The PDK used here is ASAP7 with modified .lib files: the timing, capacitance and power values were changed, while the .lef, .gds and wire RC files are unchanged. All results below are for the modified .lib, and differ from what the original PDK gives.

`src/rtl/uart_tx_sequencer.sv`:
```
// UART TX frame controller driving an external LSB-first shift register.
// Optional even parity bit is compiled in with `define UART_TX_PARITY_EN.
module uart_tx_sequencer #(
    parameter int DATA_WIDTH   = 8,
    parameter int CLKS_PER_BIT = 16,
    parameter int STOP_BITS    = 1
) (
    input  logic                  clk,
    input  logic                  rst,
    input  logic                  in_valid,
    input  logic [DATA_WIDTH-1:0] in_data,
    output logic                  in_ready,
    output logic                  sr_ld,
    output logic [DATA_WIDTH-1:0] sr_par_in,
    output logic                  sr_shift,
    output logic                  sr_ser_in,
    input  logic                  sr_ser_out,
    output logic                  tx,
    output logic                  busy,
    output logic                  done
);

    localparam int BAUD_W = $clog2(CLKS_PER_BIT);
    localparam int BIT_W  = $clog2(DATA_WIDTH + 1);

    localparam logic [BAUD_W-1:0] BAUD_LAST = BAUD_W'(CLKS_PER_BIT - 1);
    localparam logic [BIT_W-1:0]  DATA_LAST = BIT_W'(DATA_WIDTH - 1);
    localparam logic [BIT_W-1:0]  STOP_LAST = BIT_W'(STOP_BITS - 1);

`ifdef UART_TX_PARITY_EN
    typedef enum logic [2:0] {
        IDLE   = 3'd0,
        START  = 3'd1,
        DATA   = 3'd2,
        PARITY = 3'd3,
        STOP   = 3'd4
    } state_t;

    function automatic logic even_parity(input logic [DATA_WIDTH-1:0] word);
        return ^word;
    endfunction

    logic parity_r;
`else
    typedef enum logic [2:0] {
        IDLE   = 3'd0,
        START  = 3'd1,
        DATA   = 3'd2,
        STOP   = 3'd4
    } state_t;
`endif

    state_t              state_r;
    logic [BAUD_W-1:0]   baud_cnt_r;
    logic [BIT_W-1:0]    bit_cnt_r;
    logic                baud_end_s;

    assign baud_end_s = (baud_cnt_r == BAUD_LAST);
    assign sr_par_in  = in_data;
    assign sr_ser_in  = 1'b1;

    // Frame sequencing: state, baud and bit counters advance at bit-period ends.
    always_ff @(posedge clk) begin
        if (rst) begin
            state_r    <= IDLE;
            baud_cnt_r <= '0;
            bit_cnt_r  <= '0;
`ifdef UART_TX_PARITY_EN
            parity_r   <= 1'b0;
`endif
        end else begin
            case (state_r)
                IDLE: begin
                    baud_cnt_r <= '0;
                    bit_cnt_r  <= '0;
                    if (in_valid) begin
                        state_r  <= START;
`ifdef UART_TX_PARITY_EN
                        parity_r <= even_parity(in_data);
`endif
                    end else begin
                        state_r <= IDLE;
                    end
                end
                START: begin
                    if (baud_end_s) begin
                        baud_cnt_r <= '0;
                        bit_cnt_r  <= '0;
                        state_r    <= DATA;
                    end else begin
                        baud_cnt_r <= baud_cnt_r + BAUD_W'(1);
                    end
                end
                DATA: begin
                    if (baud_end_s) begin
                        baud_cnt_r <= '0;
                        if (bit_cnt_r == DATA_LAST) begin
                            bit_cnt_r <= '0;
`ifdef UART_TX_PARITY_EN
                            state_r   <= PARITY;
`else
                            state_r   <= STOP;
`endif
                        end else begin
                            bit_cnt_r <= bit_cnt_r + BIT_W'(1);
                        end
                    end else begin
                        baud_cnt_r <= baud_cnt_r + BAUD_W'(1);
                    end
                end
`ifdef UART_TX_PARITY_EN
                PARITY: begin
                    if (baud_end_s) begin
                        baud_cnt_r <= '0;
                        bit_cnt_r  <= '0;
                        state_r    <= STOP;
                    end else begin
                        baud_cnt_r <= baud_cnt_r + BAUD_W'(1);
                    end
                end
`endif
                STOP: begin
                    if (baud_end_s) begin
                        baud_cnt_r <= '0;
                        if (bit_cnt_r == STOP_LAST) begin
                            bit_cnt_r <= '0;
                            state_r   <= IDLE;
                        end else begin
                            bit_cnt_r <= bit_cnt_r + BIT_W'(1);
                        end
                    end else begin
                        baud_cnt_r <= baud_cnt_r + BAUD_W'(1);
                    end
                end
                default: begin
                    state_r    <= IDLE;
                    baud_cnt_r <= '0;
                    bit_cnt_r  <= '0;
                end
            endcase
        end
    end

    // Output decode from registered state; only tx in DATA follows sr_ser_out.
    always_comb begin
        tx       = 1'b1;
        in_ready = 1'b0;
        sr_ld    = 1'b0;
        sr_shift = 1'b0;
        busy     = 1'b1;
        done     = 1'b0;
        case (state_r)
            IDLE: begin
                in_ready = 1'b1;
                busy     = 1'b0;
                sr_ld    = in_valid & ~rst;
            end
            START: begin
                tx = 1'b0;
            end
            DATA: begin
                tx       = sr_ser_out;
                sr_shift = baud_end_s;
            end
`ifdef UART_TX_PARITY_EN
            PARITY: begin
                tx = parity_r;
            end
`endif
            STOP: begin
                tx   = 1'b1;
                done = baud_end_s & (bit_cnt_r == STOP_LAST);
            end
            default: begin
                tx   = 1'b1;
                busy = 1'b0;
            end
        endcase
    end

endmodule

```
`config.mk`:
```
export PLATFORM = asap7
export DESIGN_NAME = uart_tx_sequencer
export DESIGN_NICKNAME = d
export VERILOG_FILES = /design/src/rtl/uart_tx_sequencer.sv
export SDC_FILE = /design/constraint.sdc
export NUM_CORES = 1
export LEC_CHECK = 0
export BUFFER_PORTS_ARGS = -buffer_cell BUFx3_ASAP7_75t_R
export CAP_MARGIN = 20
export CORE_MARGIN = 0.75
export CORE_UTILIZATION = 55
export CORNER = TC
export DETAILED_ROUTE_END_ITERATION = 12
export GPL_ROUTABILITY_DRIVEN = 0
export PLACE_DENSITY = 0.84
export SLEW_MARGIN = 20
export SYNTH_ARGS = -nofsm -noshare
export SYNTH_HDL_FRONTEND = slang
export SYNTH_SLANG_ARGS = --single-unit
export TC_NLDM_LIB_FILES = /design/modified/asap7sc7p5t_AO_RVT_TT_nldm_211120.lib /design/modified/asap7sc7p5t_INVBUF_RVT_TT_nldm_220122.lib /design/modified/asap7sc7p5t_OA_RVT_TT_nldm_211120.lib /design/modified/asap7sc7p5t_SIMPLE_RVT_TT_nldm_211120.lib /design/modified/asap7sc7p5t_SEQ_RVT_TT_nldm_220123.lib
```
`constraint.sdc`:
```
# times in ps, capacitances in fF
create_clock -name clk -period 328 [get_ports clk]
set_input_delay 49.2 -clock clk [delete_from_list [all_inputs] [get_ports clk]]
set_output_delay 49.2 -clock clk [all_outputs]
set_load 2 [all_outputs]
```
`asap7_excerpts/config.mk`:
```
# From asap7/config.mk (excerpt)
# The design's config.mk overrides what is set with ?=.
export DONT_USE_CELLS          = *x1p*_ASAP7* *xp*_ASAP7*
export DONT_USE_CELLS          += SDF* ICG*
export MIN_ROUTING_LAYER       ?= M2
export MIN_CLK_ROUTING_LAYER   ?= M4
export MAX_ROUTING_LAYER       ?= M7
```
`asap7_excerpts/tech.lef`:
```
# From asap7/lef/asap7_tech_1x_201209.lef (excerpt)
LAYER M1
  TYPE ROUTING ;
  DIRECTION VERTICAL ;
  PITCH 0.036 ;
  WIDTH 0.018 ;
END M1
LAYER M2
  TYPE ROUTING ;
  DIRECTION HORIZONTAL ;
  WIDTH 0.018 ;
  PITCH 0.045 0.036 ;
END M2
LAYER M3
  TYPE ROUTING ;
  DIRECTION VERTICAL ;
  PITCH 0.036 ;
  WIDTH 0.018 ;
END M3
LAYER M4
  TYPE ROUTING ;
  DIRECTION HORIZONTAL ;
  PITCH 0.048 ;
  WIDTH 0.024 ;
END M4
LAYER M5
  TYPE ROUTING ;
  DIRECTION VERTICAL ;
  PITCH 0.048 ;
  WIDTH 0.024 ;
END M5
LAYER M6
  TYPE ROUTING ;
  DIRECTION HORIZONTAL ;
  PITCH 0.064 ;
  WIDTH 0.032 ;
END M6
LAYER M7
  TYPE ROUTING ;
  DIRECTION VERTICAL ;
  PITCH 0.064 ;
  WIDTH 0.032 ;
  TYPE ROUTING ;
  DIRECTION VERTICAL ;
END M7
# From asap7/lef/asap7sc7p5t_28_R_1x_220121a.lef (excerpt)
SITE asap7sc7p5t
  CLASS CORE ;
  SIZE 0.054 BY 0.270 ;
END asap7sc7p5t
```
`asap7_excerpts/setRC.tcl`:
```
# From asap7/setRC.tcl (excerpt)
# kohm/um and fF/um, for estimates until the routed wires are extracted.
set_layer_rc -layer M2 -resistance 4.62311E-02 -capacitance 1.84542E-01
set_layer_rc -layer M3 -resistance 3.63251E-02 -capacitance 1.53955E-01
set_layer_rc -layer M4 -resistance 2.03083E-02 -capacitance 1.89434E-01
set_layer_rc -layer M5 -resistance 1.93005E-02 -capacitance 1.71593E-01
set_layer_rc -layer M6 -resistance 1.18619E-02 -capacitance 1.76146E-01
set_layer_rc -layer M7 -resistance 1.25311E-02 -capacitance 1.47030E-01
set_wire_rc -signal -resistance 3.23151E-02 -capacitance 1.73323E-01
set_wire_rc -clock -resistance 5.13971E-02 -capacitance 1.44549E-01
```
`asap7_excerpts/modified/cells.lib`:
```
/* modified .lib: these are not the original PDK's values */
/* An excerpt, not the whole library; the values are the modified ones that the flow read. Cells:
   for some kinds of gate, the type with the most total area after synthesis of the first run. It
   also covers part of the worst setup path after synthesis of the first run. Some of that path's
   arcs have their delay table, with only the index points near the path's slews and loads. Where
   several tables fit an arc's edges, the slowest sets its delay; tables that set no delay on this
   path are left out. Further tables are examples, with their first few index points only. All files
   have the units and conditions of the first. Other cells, attributes and tables are omitted. */
/* /design/modified/asap7sc7p5t_AO_RVT_TT_nldm_211120.lib (modified) */
library (asap7sc7p5t_AO_RVT_TT_nldm_211120) {
  delay_model : table_lookup;
  capacitive_load_unit (1,ff);
  leakage_power_unit : "1pW";
  time_unit : "1ps";
  voltage_unit : "1V";
  nom_voltage : 0.7;
  lu_table_template (delay_template_7x7_x1) {
    variable_1 : input_net_transition;
    variable_2 : total_output_net_capacitance;
  }
  cell (AO21x1_ASAP7_75t_R) {
    area : 0.08748;
    leakage_power () {
      value : 121.333;
    }
    pin (Y) {
      direction : output;
      function : "(A1 * A2) + (B)";
    }
    pin (A1) {
      direction : input;
      capacitance : 0.533784;
      rise_capacitance : 0.533784;
      fall_capacitance : 0.52558;
    }
    pin (A2) {
      direction : input;
      capacitance : 0.547219;
      rise_capacitance : 0.547219;
      fall_capacitance : 0.546826;
    }
    pin (B) {
      direction : input;
      capacitance : 0.547908;
      rise_capacitance : 0.54193;
      fall_capacitance : 0.547908;
    }
  }
  cell (AOI21x1_ASAP7_75t_R) {
    area : 0.11664;
    pin (Y) {
      direction : output;
      function : "(!A1 * !B) + (!A2 * !B)";
      timing () {
        related_pin : "A1";
        timing_sense : negative_unate;
        timing_type : combinational;
        cell_rise (delay_template_7x7_x1) {
          index_1 ("5, 10, 20");
          index_2 ("0.36, 0.72");
          values ( \
            "7.23711, 8.59054", \
            "8.34178, 9.68238", \
            "9.99002, 11.6039" \
          );
        }
      }
    }
    pin (A1) {
      direction : input;
      capacitance : 1.06802;
      rise_capacitance : 1.05488;
      fall_capacitance : 1.06802;
    }
    pin (A2) {
      direction : input;
      capacitance : 0.924757;
      rise_capacitance : 0.924757;
      fall_capacitance : 0.923966;
    }
    pin (B) {
      direction : input;
      capacitance : 1.089;
      rise_capacitance : 1.089;
      fall_capacitance : 1.0871;
    }
  }
}
/* /design/modified/asap7sc7p5t_INVBUF_RVT_TT_nldm_220122.lib (modified) */
library (asap7sc7p5t_INVBUF_RVT_TT_nldm_211120) {
  lu_table_template (delay_template_7x7_x1) {
    variable_1 : input_net_transition;
    variable_2 : total_output_net_capacitance;
  }
  power_lut_template (power_template_7x7_x1) {
    variable_1 : input_transition_time;
    variable_2 : total_output_net_capacitance;
  }
  cell (BUFx2_ASAP7_75t_R) {
    area : 0.0729;
    leakage_power () {
      value : 92.7697;
    }
    pin (Y) {
      direction : output;
      function : "A";
      internal_power () {
        related_pin : "A";
        rise_power (power_template_7x7_x1) {
          index_1 ("5, 10, 20");
          index_2 ("1.44, 2.88");
          values ( \
            "0.118179, 0.123831", \
            "0.115701, 0.120883", \
            "0.110541, 0.11385" \
          );
        }
      }
    }
    pin (A) {
      direction : input;
      capacitance : 0.496879;
      rise_capacitance : 0.496879;
      fall_capacitance : 0.496834;
    }
  }
  cell (BUFx6f_ASAP7_75t_R) {
    area : 0.1458;
    pin (Y) {
      direction : output;
      function : "A";
      timing () {
        related_pin : "A";
        timing_sense : positive_unate;
        timing_type : combinational;
        cell_fall (delay_template_7x7_x1) {
          index_1 ("10, 20, 40");
          index_2 ("2.88, 5.76");
          values ( \
            "19.1007, 21.5311", \
            "22.9612, 25.3572", \
            "29.4556, 31.9705" \
          );
        }
      }
    }
    pin (A) {
      direction : input;
      capacitance : 1.11867;
      rise_capacitance : 1.11757;
      fall_capacitance : 1.11867;
    }
  }
  cell (INVx1_ASAP7_75t_R) {
    area : 0.04374;
    leakage_power () {
      value : 66.5064;
    }
    pin (Y) {
      direction : output;
      function : "!A";
      timing () {
        related_pin : "A";
        timing_sense : negative_unate;
        timing_type : combinational;
        cell_rise (delay_template_7x7_x1) {
          index_1 ("5, 10");
          index_2 ("0.72, 1.44");
          values ( \
            "4.76593, 6.79046", \
            "6.00256, 8.01497" \
          );
        }
      }
    }
    pin (A) {
      direction : input;
      capacitance : 0.51454;
      rise_capacitance : 0.51454;
      fall_capacitance : 0.514307;
    }
  }
}
/* /design/modified/asap7sc7p5t_OA_RVT_TT_nldm_211120.lib (modified) */
library (asap7sc7p5t_OA_RVT_TT_nldm_211120) {
  lu_table_template (delay_template_7x7_x1) {
    variable_1 : input_net_transition;
    variable_2 : total_output_net_capacitance;
  }
  cell (OA211x2_ASAP7_75t_R) {
    area : 0.11664;
    leakage_power () {
      value : 109.328;
    }
    pin (Y) {
      direction : output;
      function : "(A1 * B * C) + (A2 * B * C)";
      timing () {
        related_pin : "C";
        timing_sense : positive_unate;
        timing_type : combinational;
        when : "(A1 * A2 * B)";
        cell_fall (delay_template_7x7_x1) {
          index_1 ("10, 20, 40");
          index_2 ("1.44, 2.88, 5.76");
          values ( \
            "22.8023, 25.2086, 29.0082", \
            "24.8414, 27.2451, 31.0271", \
            "29.3667, 31.7668, 35.572" \
          );
        }
      }
    }
    pin (A1) {
      direction : input;
      capacitance : 0.473449;
      rise_capacitance : 0.468629;
      fall_capacitance : 0.473449;
    }
    pin (A2) {
      direction : input;
      capacitance : 0.501401;
      rise_capacitance : 0.501151;
      fall_capacitance : 0.501401;
    }
    pin (B) {
      direction : input;
      capacitance : 0.381998;
      rise_capacitance : 0.381998;
      fall_capacitance : 0.375923;
    }
    pin (C) {
      direction : input;
      capacitance : 0.39232;
      rise_capacitance : 0.39232;
      fall_capacitance : 0.38398;
    }
  }
}
/* /design/modified/asap7sc7p5t_SIMPLE_RVT_TT_nldm_211120.lib (modified) */
library (asap7sc7p5t_SIMPLE_RVT_TT_nldm_211120) {
  lu_table_template (delay_template_7x7_x1) {
    variable_1 : input_net_transition;
    variable_2 : total_output_net_capacitance;
  }
  power_lut_template (power_template_7x7_x1) {
    variable_1 : input_transition_time;
    variable_2 : total_output_net_capacitance;
  }
  cell (AND3x1_ASAP7_75t_R) {
    area : 0.08748;
    leakage_power () {
      value : 67.5092;
    }
    pin (Y) {
      direction : output;
      function : "(A * B * C)";
      timing () {
        related_pin : "A";
        timing_sense : positive_unate;
        timing_type : combinational;
        cell_rise (delay_template_7x7_x1) {
          index_1 ("5, 10, 20");
          index_2 ("0.72, 1.44, 2.88");
          values ( \
            "18.8368, 22.0896, 27.6526", \
            "19.9511, 23.2447, 28.7438", \
            "22.416, 25.6148, 31.1681" \
          );
        }
      }
      internal_power () {
        related_pin : "C";
        rise_power (power_template_7x7_x1) {
          index_1 ("5, 10, 20");
          index_2 ("0.72, 1.44");
          values ( \
            "0.0596129, 0.0622133", \
            "0.0576526, 0.0601338", \
            "0.0547626, 0.0570138" \
          );
        }
      }
    }
    pin (A) {
      direction : input;
      capacitance : 0.60155;
      rise_capacitance : 0.600884;
      fall_capacitance : 0.60155;
    }
    pin (B) {
      direction : input;
      capacitance : 0.564075;
      rise_capacitance : 0.564075;
      fall_capacitance : 0.551923;
    }
    pin (C) {
      direction : input;
      capacitance : 0.563336;
      rise_capacitance : 0.563336;
      fall_capacitance : 0.550063;
    }
  }
  cell (NAND2x1_ASAP7_75t_R) {
    area : 0.08748;
    leakage_power () {
      value : 77.5502;
    }
    pin (Y) {
      direction : output;
      function : "(!A) + (!B)";
      timing () {
        related_pin : "A";
        timing_sense : negative_unate;
        timing_type : combinational;
        cell_rise (delay_template_7x7_x1) {
          index_1 ("5, 10, 20");
          index_2 ("0.72, 1.44, 2.88");
          values ( \
            "11.7261, 15.0757, 21.6088", \
            "13.6645, 17.124, 23.6353", \
            "17.7983, 21.1926, 27.7846" \
          );
        }
      }
    }
    pin (A) {
      direction : input;
      capacitance : 0.940674;
      rise_capacitance : 0.940674;
      fall_capacitance : 0.906272;
    }
    pin (B) {
      direction : input;
      capacitance : 0.940814;
      rise_capacitance : 0.939401;
      fall_capacitance : 0.940814;
    }
  }
  cell (NOR3x1_ASAP7_75t_R) {
    area : 0.16038;
    leakage_power () {
      value : 76.8225;
    }
    pin (Y) {
      direction : output;
      function : "(!A * !B * !C)";
      timing () {
        related_pin : "A";
        timing_sense : negative_unate;
        timing_type : combinational;
        cell_rise (delay_template_7x7_x1) {
          index_1 ("5, 10");
          index_2 ("0.72, 1.44");
          values ( \
            "10.0797, 13.3662", \
            "11.5611, 14.9388" \
          );
        }
      }
    }
    pin (A) {
      direction : input;
      capacitance : 1.02636;
      rise_capacitance : 1.02636;
      fall_capacitance : 1.02395;
    }
    pin (B) {
      direction : input;
      capacitance : 0.997004;
      rise_capacitance : 0.957037;
      fall_capacitance : 0.997004;
    }
    pin (C) {
      direction : input;
      capacitance : 0.963456;
      rise_capacitance : 0.919269;
      fall_capacitance : 0.963456;
    }
  }
  cell (OR2x2_ASAP7_75t_R) {
    area : 0.08748;
    leakage_power () {
      value : 103.628;
    }
    pin (Y) {
      direction : output;
      function : "(A) + (B)";
    }
    pin (A) {
      direction : input;
      capacitance : 0.476314;
      rise_capacitance : 0.465731;
      fall_capacitance : 0.476314;
    }
    pin (B) {
      direction : input;
      capacitance : 0.489518;
      rise_capacitance : 0.489518;
      fall_capacitance : 0.488385;
    }
  }
  cell (OR4x1_ASAP7_75t_R) {
    area : 0.10206;
    pin (Y) {
      direction : output;
      function : "(A) + (B) + (C) + (D)";
      timing () {
        related_pin : "C";
        timing_sense : positive_unate;
        timing_type : combinational;
        cell_fall (delay_template_7x7_x1) {
          index_1 ("5, 10, 20, 40");
          index_2 ("0.72, 1.44");
          values ( \
            "22.6631, 25.2233", \
            "23.3239, 25.8885", \
            "24.5975, 27.1716", \
            "27.0283, 29.5941" \
          );
        }
      }
      timing () {
        related_pin : "D";
        timing_sense : positive_unate;
        timing_type : combinational;
        cell_fall (delay_template_7x7_x1) {
          index_1 ("5, 10, 20, 40");
          index_2 ("0.72, 1.44");
          values ( \
            "23.1046, 25.6692", \
            "23.7413, 26.298", \
            "24.9159, 27.4857", \
            "27.0656, 29.6279" \
          );
        }
      }
    }
    pin (A) {
      direction : input;
      capacitance : 0.560404;
      rise_capacitance : 0.560404;
      fall_capacitance : 0.556948;
    }
    pin (B) {
      direction : input;
      capacitance : 0.518744;
      rise_capacitance : 0.50861;
      fall_capacitance : 0.518744;
    }
    pin (C) {
      direction : input;
      capacitance : 0.51491;
      rise_capacitance : 0.504807;
      fall_capacitance : 0.51491;
    }
    pin (D) {
      direction : input;
      capacitance : 0.533198;
      rise_capacitance : 0.521504;
      fall_capacitance : 0.533198;
    }
  }
  cell (TIEHIx1_ASAP7_75t_R) {
    area : 0.04374;
    leakage_power () {
      value : 0.89437;
    }
    pin (H) {
      direction : output;
      function : "1";
    }
  }
  cell (XOR2x2_ASAP7_75t_R) {
    area : 0.16038;
    leakage_power () {
      value : 196.222;
    }
    pin (Y) {
      direction : output;
      function : "(A * !B) + (!A * B)";
      timing () {
        related_pin : "A";
        timing_sense : positive_unate;
        timing_type : combinational;
        when : "!B";
        cell_rise (delay_template_7x7_x1) {
          index_1 ("5, 10");
          index_2 ("1.44, 2.88, 5.76");
          values ( \
            "20.6056, 24.1002, 30.0894", \
            "21.6847, 25.1769, 31.166" \
          );
        }
      }
    }
    pin (A) {
      direction : input;
      capacitance : 0.976087;
      rise_capacitance : 0.889496;
      fall_capacitance : 0.976087;
    }
    pin (B) {
      direction : input;
      capacitance : 1.03035;
      rise_capacitance : 1.03035;
      fall_capacitance : 1.0222;
    }
  }
}
/* /design/modified/asap7sc7p5t_SEQ_RVT_TT_nldm_220123.lib (modified) */
library (asap7sc7p5t_SEQ_RVT_TT_nldm_220123) {
  lu_table_template (delay_template_7x7) {
    variable_1 : input_net_transition;
    variable_2 : total_output_net_capacitance;
  }
  power_lut_template (passive_power_template_7x1) {
    variable_1 : input_transition_time;
  }
  cell (DFFHQNx1_ASAP7_75t_R) {
    area : 0.2916;
    leakage_power () {
      value : 195.276;
    }
    pin (QN) {
      direction : output;
      function : "IQN";
      timing () {
        related_pin : "CLK";
        timing_sense : non_unate;
        timing_type : rising_edge;
        cell_fall (delay_template_7x7) {
          index_1 ("5, 10");
          index_2 ("0.72, 1.44, 2.88");
          values ( \
            "39.041, 43.541, 50.6926", \
            "40.5364, 45.0352, 52.1875" \
          );
        }
      }
    }
    pin (CLK) {
      direction : input;
      capacitance : 0.446252;
      rise_capacitance : 0.445999;
      fall_capacitance : 0.446252;
      internal_power () {
        when : "(!D * !QN)";
        fall_power (passive_power_template_7x1) {
          index_1 ("5, 10, 20");
          values ( \
            "0.533668, 0.530477, 0.524991" \
          );
        }
      }
    }
    pin (D) {
      direction : input;
      capacitance : 0.525293;
      rise_capacitance : 0.525293;
      fall_capacitance : 0.522364;
    }
    ff (IQN,IQNN) {
      clocked_on : "CLK";
      next_state : "!D";
    }
  }
}
```
# results with the modified .lib
Use of the excerpt's cells after synthesis of the first run
- instances and area (library cell ; number ; area (um^2)):
    DFFHQNx1 ; 11 ; 3.208
    AND3x1 ; 10 ; 0.875
    BUFx2 ; 9 ; 0.656
    OA211x2 ; 5 ; 0.583
    XOR2x2 ; 3 ; 0.481
    BUFx6f ; 3 ; 0.437
    AO21x1 ; 4 ; 0.350
    NAND2x1 ; 4 ; 0.350
    NOR3x1 ; 2 ; 0.321
    INVx1 ; 7 ; 0.306
    OR2x2 ; 3 ; 0.262
    OR4x1 ; 2 ; 0.204
    AOI21x1 ; 1 ; 0.117
    TIEHIx1 ; 1 ; 0.044
    types not in the excerpt (14) ; 23 ; 2.858
    all cells ; 88 ; 11.052

Slew, load and delay along the worst setup path after synthesis of the first run
No wires, ideal clock.
- path kind: register to register
- launch clock arrival: 0.0 ps
- arc by arc (library cell ; arc ; edge in and out ; input transition (ps) ; output load (fF) ; arc delay (ps)):
    DFFHQNx1 ; CLK->QN ; rise->fall ; 0.0 ; 1.12 ; 40.0
    BUFx6f ; A->Y ; fall->fall ; 19.1 ; 4.56 ; 24.0
    OR4x1 ; D->Y ; fall->fall ; 10.8 ; 0.95 ; 24.6
    OA211x2 ; C->Y ; fall->fall ; 10.0 ; 3.20 ; 25.6
    BUFx12f ; A->Y ; fall->fall ; 12.7 ; 6.97 ; 21.1
    OR4x1 ; C->Y ; fall->fall ; 10.1 ; 1.07 ; 24.6
    AOI21x1 ; A1->Y ; fall->rise ; 10.5 ; 0.53 ; 9.1
- data arrival time: 169.1 ps
- required time: 310.7 ps
- path slack: 141.6 ps

# results with the modified .lib
==> results of run 1 <==
where the power goes:
part / switching, mW / total [mW] / leakage, nW / internal [mW]
logic: 0.0360 / 0.0657 / 5.42 / 0.0297
registers: 0.0135 / 0.0616 / 2.07 / 0.0480
clock network: 0.0136 / 0.0220 / 0.186 / 0.00838
routing by layer:
layer  vias up  wire length, microns
M7           -                     0
M6           0                     0
M5           0                    14
M4          28                    23
M3          43                    81
M2         362                    61
M1         289                     -
worst min path at each step:
| stage | to | slack [ps] | start |
|---|---|---|---|
| after global placement | baud_cnt_r[3] | 54 | baud_cnt_r[3] |
| after floorplan | bit_cnt_r[1] | 45 | rst |
| after detailed placement | baud_cnt_r[3] | 54 | baud_cnt_r[3] |
| after global routing | bit_cnt_r[1] | 15 | rst |
| final | bit_cnt_r[1] | 17 | rst |
| after CTS | bit_cnt_r[1] | 16 | rst |
placed cells by master (no fill, tap or decap), drive strengths merged, types with 2 or more instances in the layout:
cell / count
AND2: 3
AND3: 10
AND4: 2
AO21: 4
AOI211: 2
BUF: 13
DFFHQN: 11
INV: 7
NAND2: 4
NOR2: 2
NOR3: 2
OA21: 2
OA211: 5
OAI21: 3
OR2: 3
OR3: 3
OR4: 2
XOR2: 4
state kept, by name, indices dropped and copies added (netlist names):
| name | flops |
|---|---|
| baud_cnt_r | 4 |
| bit_cnt_r | 4 |
| state_r | 3 |
logic make-up (layout without fill, tap and decap cells):
logic type	after synthesis	after routing	share of synthesized area, %
AO/OA/AOI/OAI	18	18	19.8
XOR/XNOR	4	4	5.94
buffers and inverters	21	20	15.8
flip-flops	11	11	29.0
other	1	1	0.396
AND/OR/NAND/NOR	33	33	29.0
critical path, cell delays in order, from the launching register on:
cell	delay, ps
DFFHQNx1	72
NAND2x1	37
NOR2x1	22
AND3x1	18
BUFx3	20
final cells by class:
type                    instances  area, sq um  area share [%]
inverters                       7        0.306            2.63
multi-input cells              55         6.05            52.1
clock buffers                   4        0.292            2.51
well taps                      32        0.933            8.03
flip-flops and latches         11         3.21            27.6
repair buffers                  9        0.787            6.78
tie cells                       1       0.0437           0.376
through the flow:
stage,area [sq um],hold slack [ps]
after floorplan,11.1,44.6
after global placement,11.3,54.2
after detailed placement,11.3,54.1
after CTS,11.6,16.5
after global routing,11.6,15.1
final,11.6,16.7
==> metrics.csv, run 1 <==
stage,metric,value,unit
run_status,result of the run,completed,
cells_and_area,share of cells above drive strength 1,35.6,%
clock_tree,TritonCTS buffer count,3,
sta,fmax,3810,MHz
setup_path,Crit Reg-Reg Endpoint,bit_cnt_r[0],
synth,Yosys Warn Count,1,
power_and_ir_drop,Power Dens Cells,12800,nW/um^2
synth,library cells used by synthesis,28,
global_route,Most Crowded Layer GR,M2,
setup_path,Reg2Reg Launch Point,state_r[2],
setup_path,Startpoint Class,flop,
synth,"area leader, netlist",DFFHQNx1,
placement,dpl hpwl,142,microns
power_and_ir_drop,Max rail drop VDD,4.30,mV
clock_tree,worst-skew pair later-pin latency,44,ps
setup_path,CP startpoint,state_r[1],
power_and_ir_drop,Design Power,0.149,mW
sta,Worst Tran Pin Value,72.2,ps
synth,Yosys reg bits,11,
cells_and_area,diode count,0,
cells_and_area,Area growth syn-to-layout,5.14,%
synth,synth top area cells,"DFFHQNx1, AND3x1, BUFx2, OA211x2, XOR2x2",
sta,Final Cycle Share,80.1,%
global_route,first-pass GRT wire length,308,microns
cells_and_area,filler cell count,106,
floorplan,CORE AREA,19.1,sq um
global_route,GR Util All Layers,7.04,%
synth,Async SR Flop Fraction,0,%
synth,Gate Count Post-Synth,88,
route,drt total wl,180,microns
floorplan,row cnt,16,
synth,mapped cell area,11.1,sq um
setup_path,WP data arrival,214,ps
setup_path,R2R cell count,4,
sta,Final TNS setup,0,ps
global_route,number of global-route vias before repair,703,
route,Pre-antenna DRT Iters,2,
synth,Post-Syn Area per Cell,0.126,sq um
synth,most frequent cell after synthesis,DFFHQNx1,
setup_path,Setup CP Type,reg2out,
clock_tree,root buf cell,BUFx2,
sta,Slew HR,77.4,%
flow_run,Max Cap Viol,0,
route,Via-to-Cell Ratio,6.07,
placement,I/O Buffers,9,
synth,most frequent cells after synthesis,"DFFHQNx1, AND3x1, BUFx2",
global_route,total gr overflow,0,
setup_path,required time worst endpoint,279,ps
sta,PnR worst setup slack,65.2,ps
clock_tree,cts repair resizes,0,
cells_and_area,nets,100,
placement,Placed Instances,115,
global_route,GRT M2 Usage,13.1,%
global_route,largest net degree at the start of global routing,12,
min_path,Hold Crit Class,in2reg,
setup_path,reg-to-reg setup timing slack,126,ps
synth,Post-Syn Nets,100,
synth,top-area cell type share of the netlist area,29.0,%
clock_tree,"CTS clk-pin slew, worst paths",23,ps
route,Routed Antenna Nets,0,
setup_path,CP endpoint kind,output pin,
route,DR vias,722,
sta,RSZ-0062 raised after global routing,false,
cells_and_area,Layout Cells excl Fill,119,
sta,setup violators final,0,
global_route,grt M3 use,12.7,%
clock_tree,worst-case clock buffer depth,2,
power_and_ir_drop,leakage power,7.67,nW
clock_tree,"Hold-fix buffers, CTS",0,
placement,"worst slack, placed",116,ps
sta,"Min Clock Period, post-route",263,ps
sta,Final Max Slew Viols,0,
clock_tree,htree depth,1,
synth,Synth Flop Type,DFFHQNx1,
clock_tree,buffer count from post-CTS setup fixing,0,
synth,register area share after synthesis,29.0,%
floorplan,Die W,5.98,microns
global_route,M4 usage,5.98,%
sta,final hold vios,0,
clock_tree,CTS tree,built,
sta,Clock Skew,2.53,ps
setup_path,"Max FO, Critical Path",10,
floorplan,Starting Density,57.8,%
floorplan,die span in y,5.98,microns
min_path,hold path depth,2,
route,WL per Instance,1.51,microns
route,Starting DRT DRC Count,12,
setup_path,Critical Path Sink,done,
floorplan,Die ar.,35.8,sq um
route,# DRC,0,
floorplan,io pins,27,
clock_tree,clock tree sinks,11,
cells_and_area,final core occ,60.7,%
No activity file was read; power rests on OpenSTA's default activity.
==> run 2, diff against run 1 <==
- CORE_UTILIZATION: 55 -> 51
- PLACE_DENSITY: 0.84 -> 0.79
- clock period: 328 -> 265 ps (I/O delays scaled with it)
# results with the modified .lib
==> run 2 against run 1 <==
Compared with the run above: power rose by 24%; die area rose by 5.9%; critical path depth did not move; worst hold slack got worse by 8.3 ps; sequential power rose by 24%; sequential share of layout area barely moved; combinational power rose by 25%; utilization fell by 5.9 points; via count fell by 0.14%.
==> metrics.csv, run 2 (synthesis gave the netlist of run 1 again) <==
stage,metric,value,unit,change
setup_path,CP startpoint,baud_cnt_r[0],,
power_and_ir_drop,clock share of power,14.5,%,-0.2 points
power_and_ir_drop,Design Power,0.185,mW,+24%
setup_path,required time worst endpoint,225,ps,-54 ps
power_and_ir_drop,Sequential Power Share,41.1,%,about the same
sta,"Min Clock Period, post-route",249,ps,
cells_and_area,top flop regs,"baud_cnt_r (4), bit_cnt_r (4), state_r (3)",,
sta,Clock Skew,2.24,ps,-0.283 ps
cells_and_area,filler cell count,121,,+14%
setup_path,stages on the worst setup path,4,,unchanged
route,Pre-antenna DRT Iters,2,,unchanged
sta,final hold vios,0,,unchanged
setup_path,CP endpoint kind,output pin,,
min_path,WHS Endpoint,bit_cnt_r[1],,
floorplan,Starting Density,51.8,%,-5.9 points
clock_tree,clock tree sinks,11,,unchanged
global_route,number of global-route vias before repair,698,,-0.71%
setup_path,Reg2Reg Launch Point,state_r[2],,
min_path,critical hold path startpoint,rst,,
setup_path,WP data arrival,209,ps,-5 ps
placement,I/O Buffers,9,,unchanged
route,drt total wl,182,microns,+1.1%
setup_path,R2R cell count,4,,unchanged
clock_tree,TritonCTS buffer count,3,,unchanged
floorplan,Die ar.,37.9,sq um,+5.9%
clock_tree,worst-skew pair later-pin latency,43,ps,about the same
floorplan,io pins,27,,unchanged
route,Starting DRT DRC Count,29,,+17
route,# DRC,0,,unchanged
cells_and_area,final core occ,54.9,%,-5.9 points
setup_path,Setup CP Type,reg2out,,
setup_path,reg-to-reg setup timing slack,65,ps,-62 ps
setup_path,"Largest stage delay, worst path",66,ps,-6 ps
setup_path,WP buf/inv,1,,unchanged
sta,Worst Tran Pin Value,68.7,ps,-3.46 ps
power_and_ir_drop,leakage power,7.72,nW,+0.59%
min_path,hold path depth,2,,unchanged
power_and_ir_drop,sw power,0.0786,mW,+24%
global_route,first-pass GRT wire length,298,microns,-3.2%
setup_path,CP top delay family,simple AND/OR/NAND/NOR gates,,
global_route,GR Util All Layers,6.64,%,-0.39 points
floorplan,die span in y,6.16,microns,+2.9%
sta,Slew HR,78.5,%,+1.1 points
run_status,result of the run,completed,,
clock_tree,CTS tree,built,,
sta,fmax,4020,MHz,
setup_path,Startpoint Class,flop,,
floorplan,CORE AREA,21.3,sq um,+11%
sta,Final TNS setup,0,ps,unchanged
cells_and_area,most frequent cells in the layout,"AND3x1, DFFHQNx1, BUFx3",,
setup_path,"Max FO, Critical Path",6,,-4
cells_and_area,Multi-input gate area,6.05,sq um,unchanged
clock_tree,root buf cell,BUFx2,,
clock_tree,buffer count from post-CTS setup fixing,0,,unchanged
power_and_ir_drop,Max rail drop VDD,4.44,mV,+3.1%
power_and_ir_drop,Internal,0.107,mW,+24%
floorplan,row cnt,17,,+1
cells_and_area,diode count,0,,unchanged
power_and_ir_drop,logic gate share of total power,44.4,%,+0.4 points
setup_path,crit path cell chain,NOR3x1 > AND2x2 > AND2x2 > BUFx3,,
sta,PnR worst setup slack,16.2,ps,-49.0 ps
setup_path,Worst path most repeated cell,AND2x2,,
global_route,total gr overflow,0,,unchanged
flow_run,Max Cap Viol,0,,unchanged
placement,"worst slack, placed",61.3,ps,-54.4 ps
setup_path,CP max stage cell,DFFHQNx1,,
sta,Final Max Slew Viols,0,,unchanged
cells_and_area,share of cells above drive strength 1,36.8,%,+1.1 points
sta,setup violators final,0,,unchanged
clock_tree,"CTS clk-pin slew, worst paths",23,ps,about the same
route,Via-to-Cell Ratio,5.96,,-1.8%
floorplan,Die W,6.16,microns,+2.9%
power_and_ir_drop,Power Dens Cells,15900,nW/um^2,+23%
power_and_ir_drop,Sw Ratio,42.4,%,+0.062 points
placement,dpl hpwl,143,microns,+0.91%
sta,Final Cycle Share,93.9,%,
clock_tree,htree depth,1,,unchanged
cells_and_area,storage element area,3.22,sq um,+0.45%
min_path,Hold Crit Class,in2reg,,
global_route,largest net degree at the start of global routing,12,,unchanged
route,DR vias,721,,-0.14%
cells_and_area,Area growth syn-to-layout,5.80,%,
sta,RSZ-0062 raised after global routing,false,,
clock_tree,worst-case clock buffer depth,2,,unchanged
route,WL per Instance,1.50,microns,-0.56%
cells_and_area,nets,100,,unchanged
setup_path,Crit Reg-Reg Endpoint,bit_cnt_r[0],,
route,Routed Antenna Nets,0,,unchanged
==> run 2: cell count changes in the layout (fill, tap and decap cells not counted) <==
cell	delta
DFFHQNx2	+1
DFFHQNx1	-1
==> run 2: repair_timing <==
item                       4_1_cts  5_1_grt
resized for setup                0        1
hold buffers                     0        0
setup endpoints to repair        0        1
==> run 2: worst register-to-register path, stage delays in order, from the launching register on <==
cell      delay (ps)
DFFHQNx1          72
XOR2x1            33
OA211x2           31
XOR2x2            35
AND3x1            20
==> run 2: worst max-delay path by stage <==
stage	to
after global placement	done
after CTS	done
after floorplan	bit_cnt_r[1]
after detailed placement	done
final	sr_shift
after global routing	sr_shift
==> run 2: stage by stage <==
step           instances  hold slack (ps)  instance area, sq um
3_3_place_gp         117             54.2                  11.4
2_1_floorplan         88             35.1                  11.1
5_1_grt              121             4.09                  11.7
6_report             121             8.38                  11.7
3_5_place_dp         117             54.8                  11.4
4_1_cts              121             7.53                  11.7
==> run 2: routing by layer <==
layer  wire length, microns  vias up  track usage [%]
M6                        0        0                0
M2                       64      375             12.4
M3                       89       30             12.8
M7                        0        -                0
M5                       10        0             4.09
M4                       17       26             3.58
M1                        -      290                -
==> run 2: cell type report <==
type | instances | area share, %
Tie cell | 1 | 0.374
Clock buffer | 4 | 2.49
Sequential cell | 11 | 27.6
Tap cell | 34 | 8.48
Inverter | 7 | 2.62
Multi-Input combinational cell | 55 | 51.7
Timing Repair Buffer | 9 | 6.73
==> run 2: power by group through the flow <==
| stage | combinational, mW | clock (mW) | sequential, mW |
|---|---|---|---|
| final | 0.0823 | 0.0269 | 0.0763 |
| after global routing | 0.0873 | 0.0295 | 0.0776 |
| after CTS | 0.0828 | 0.0270 | 0.0762 |
| after detailed placement | 0.0823 | 0 | 0.0782 |
| after global placement | 0.0816 | 0 | 0.0778 |
| after floorplan | 0.0961 | 0 | 0.0674 |
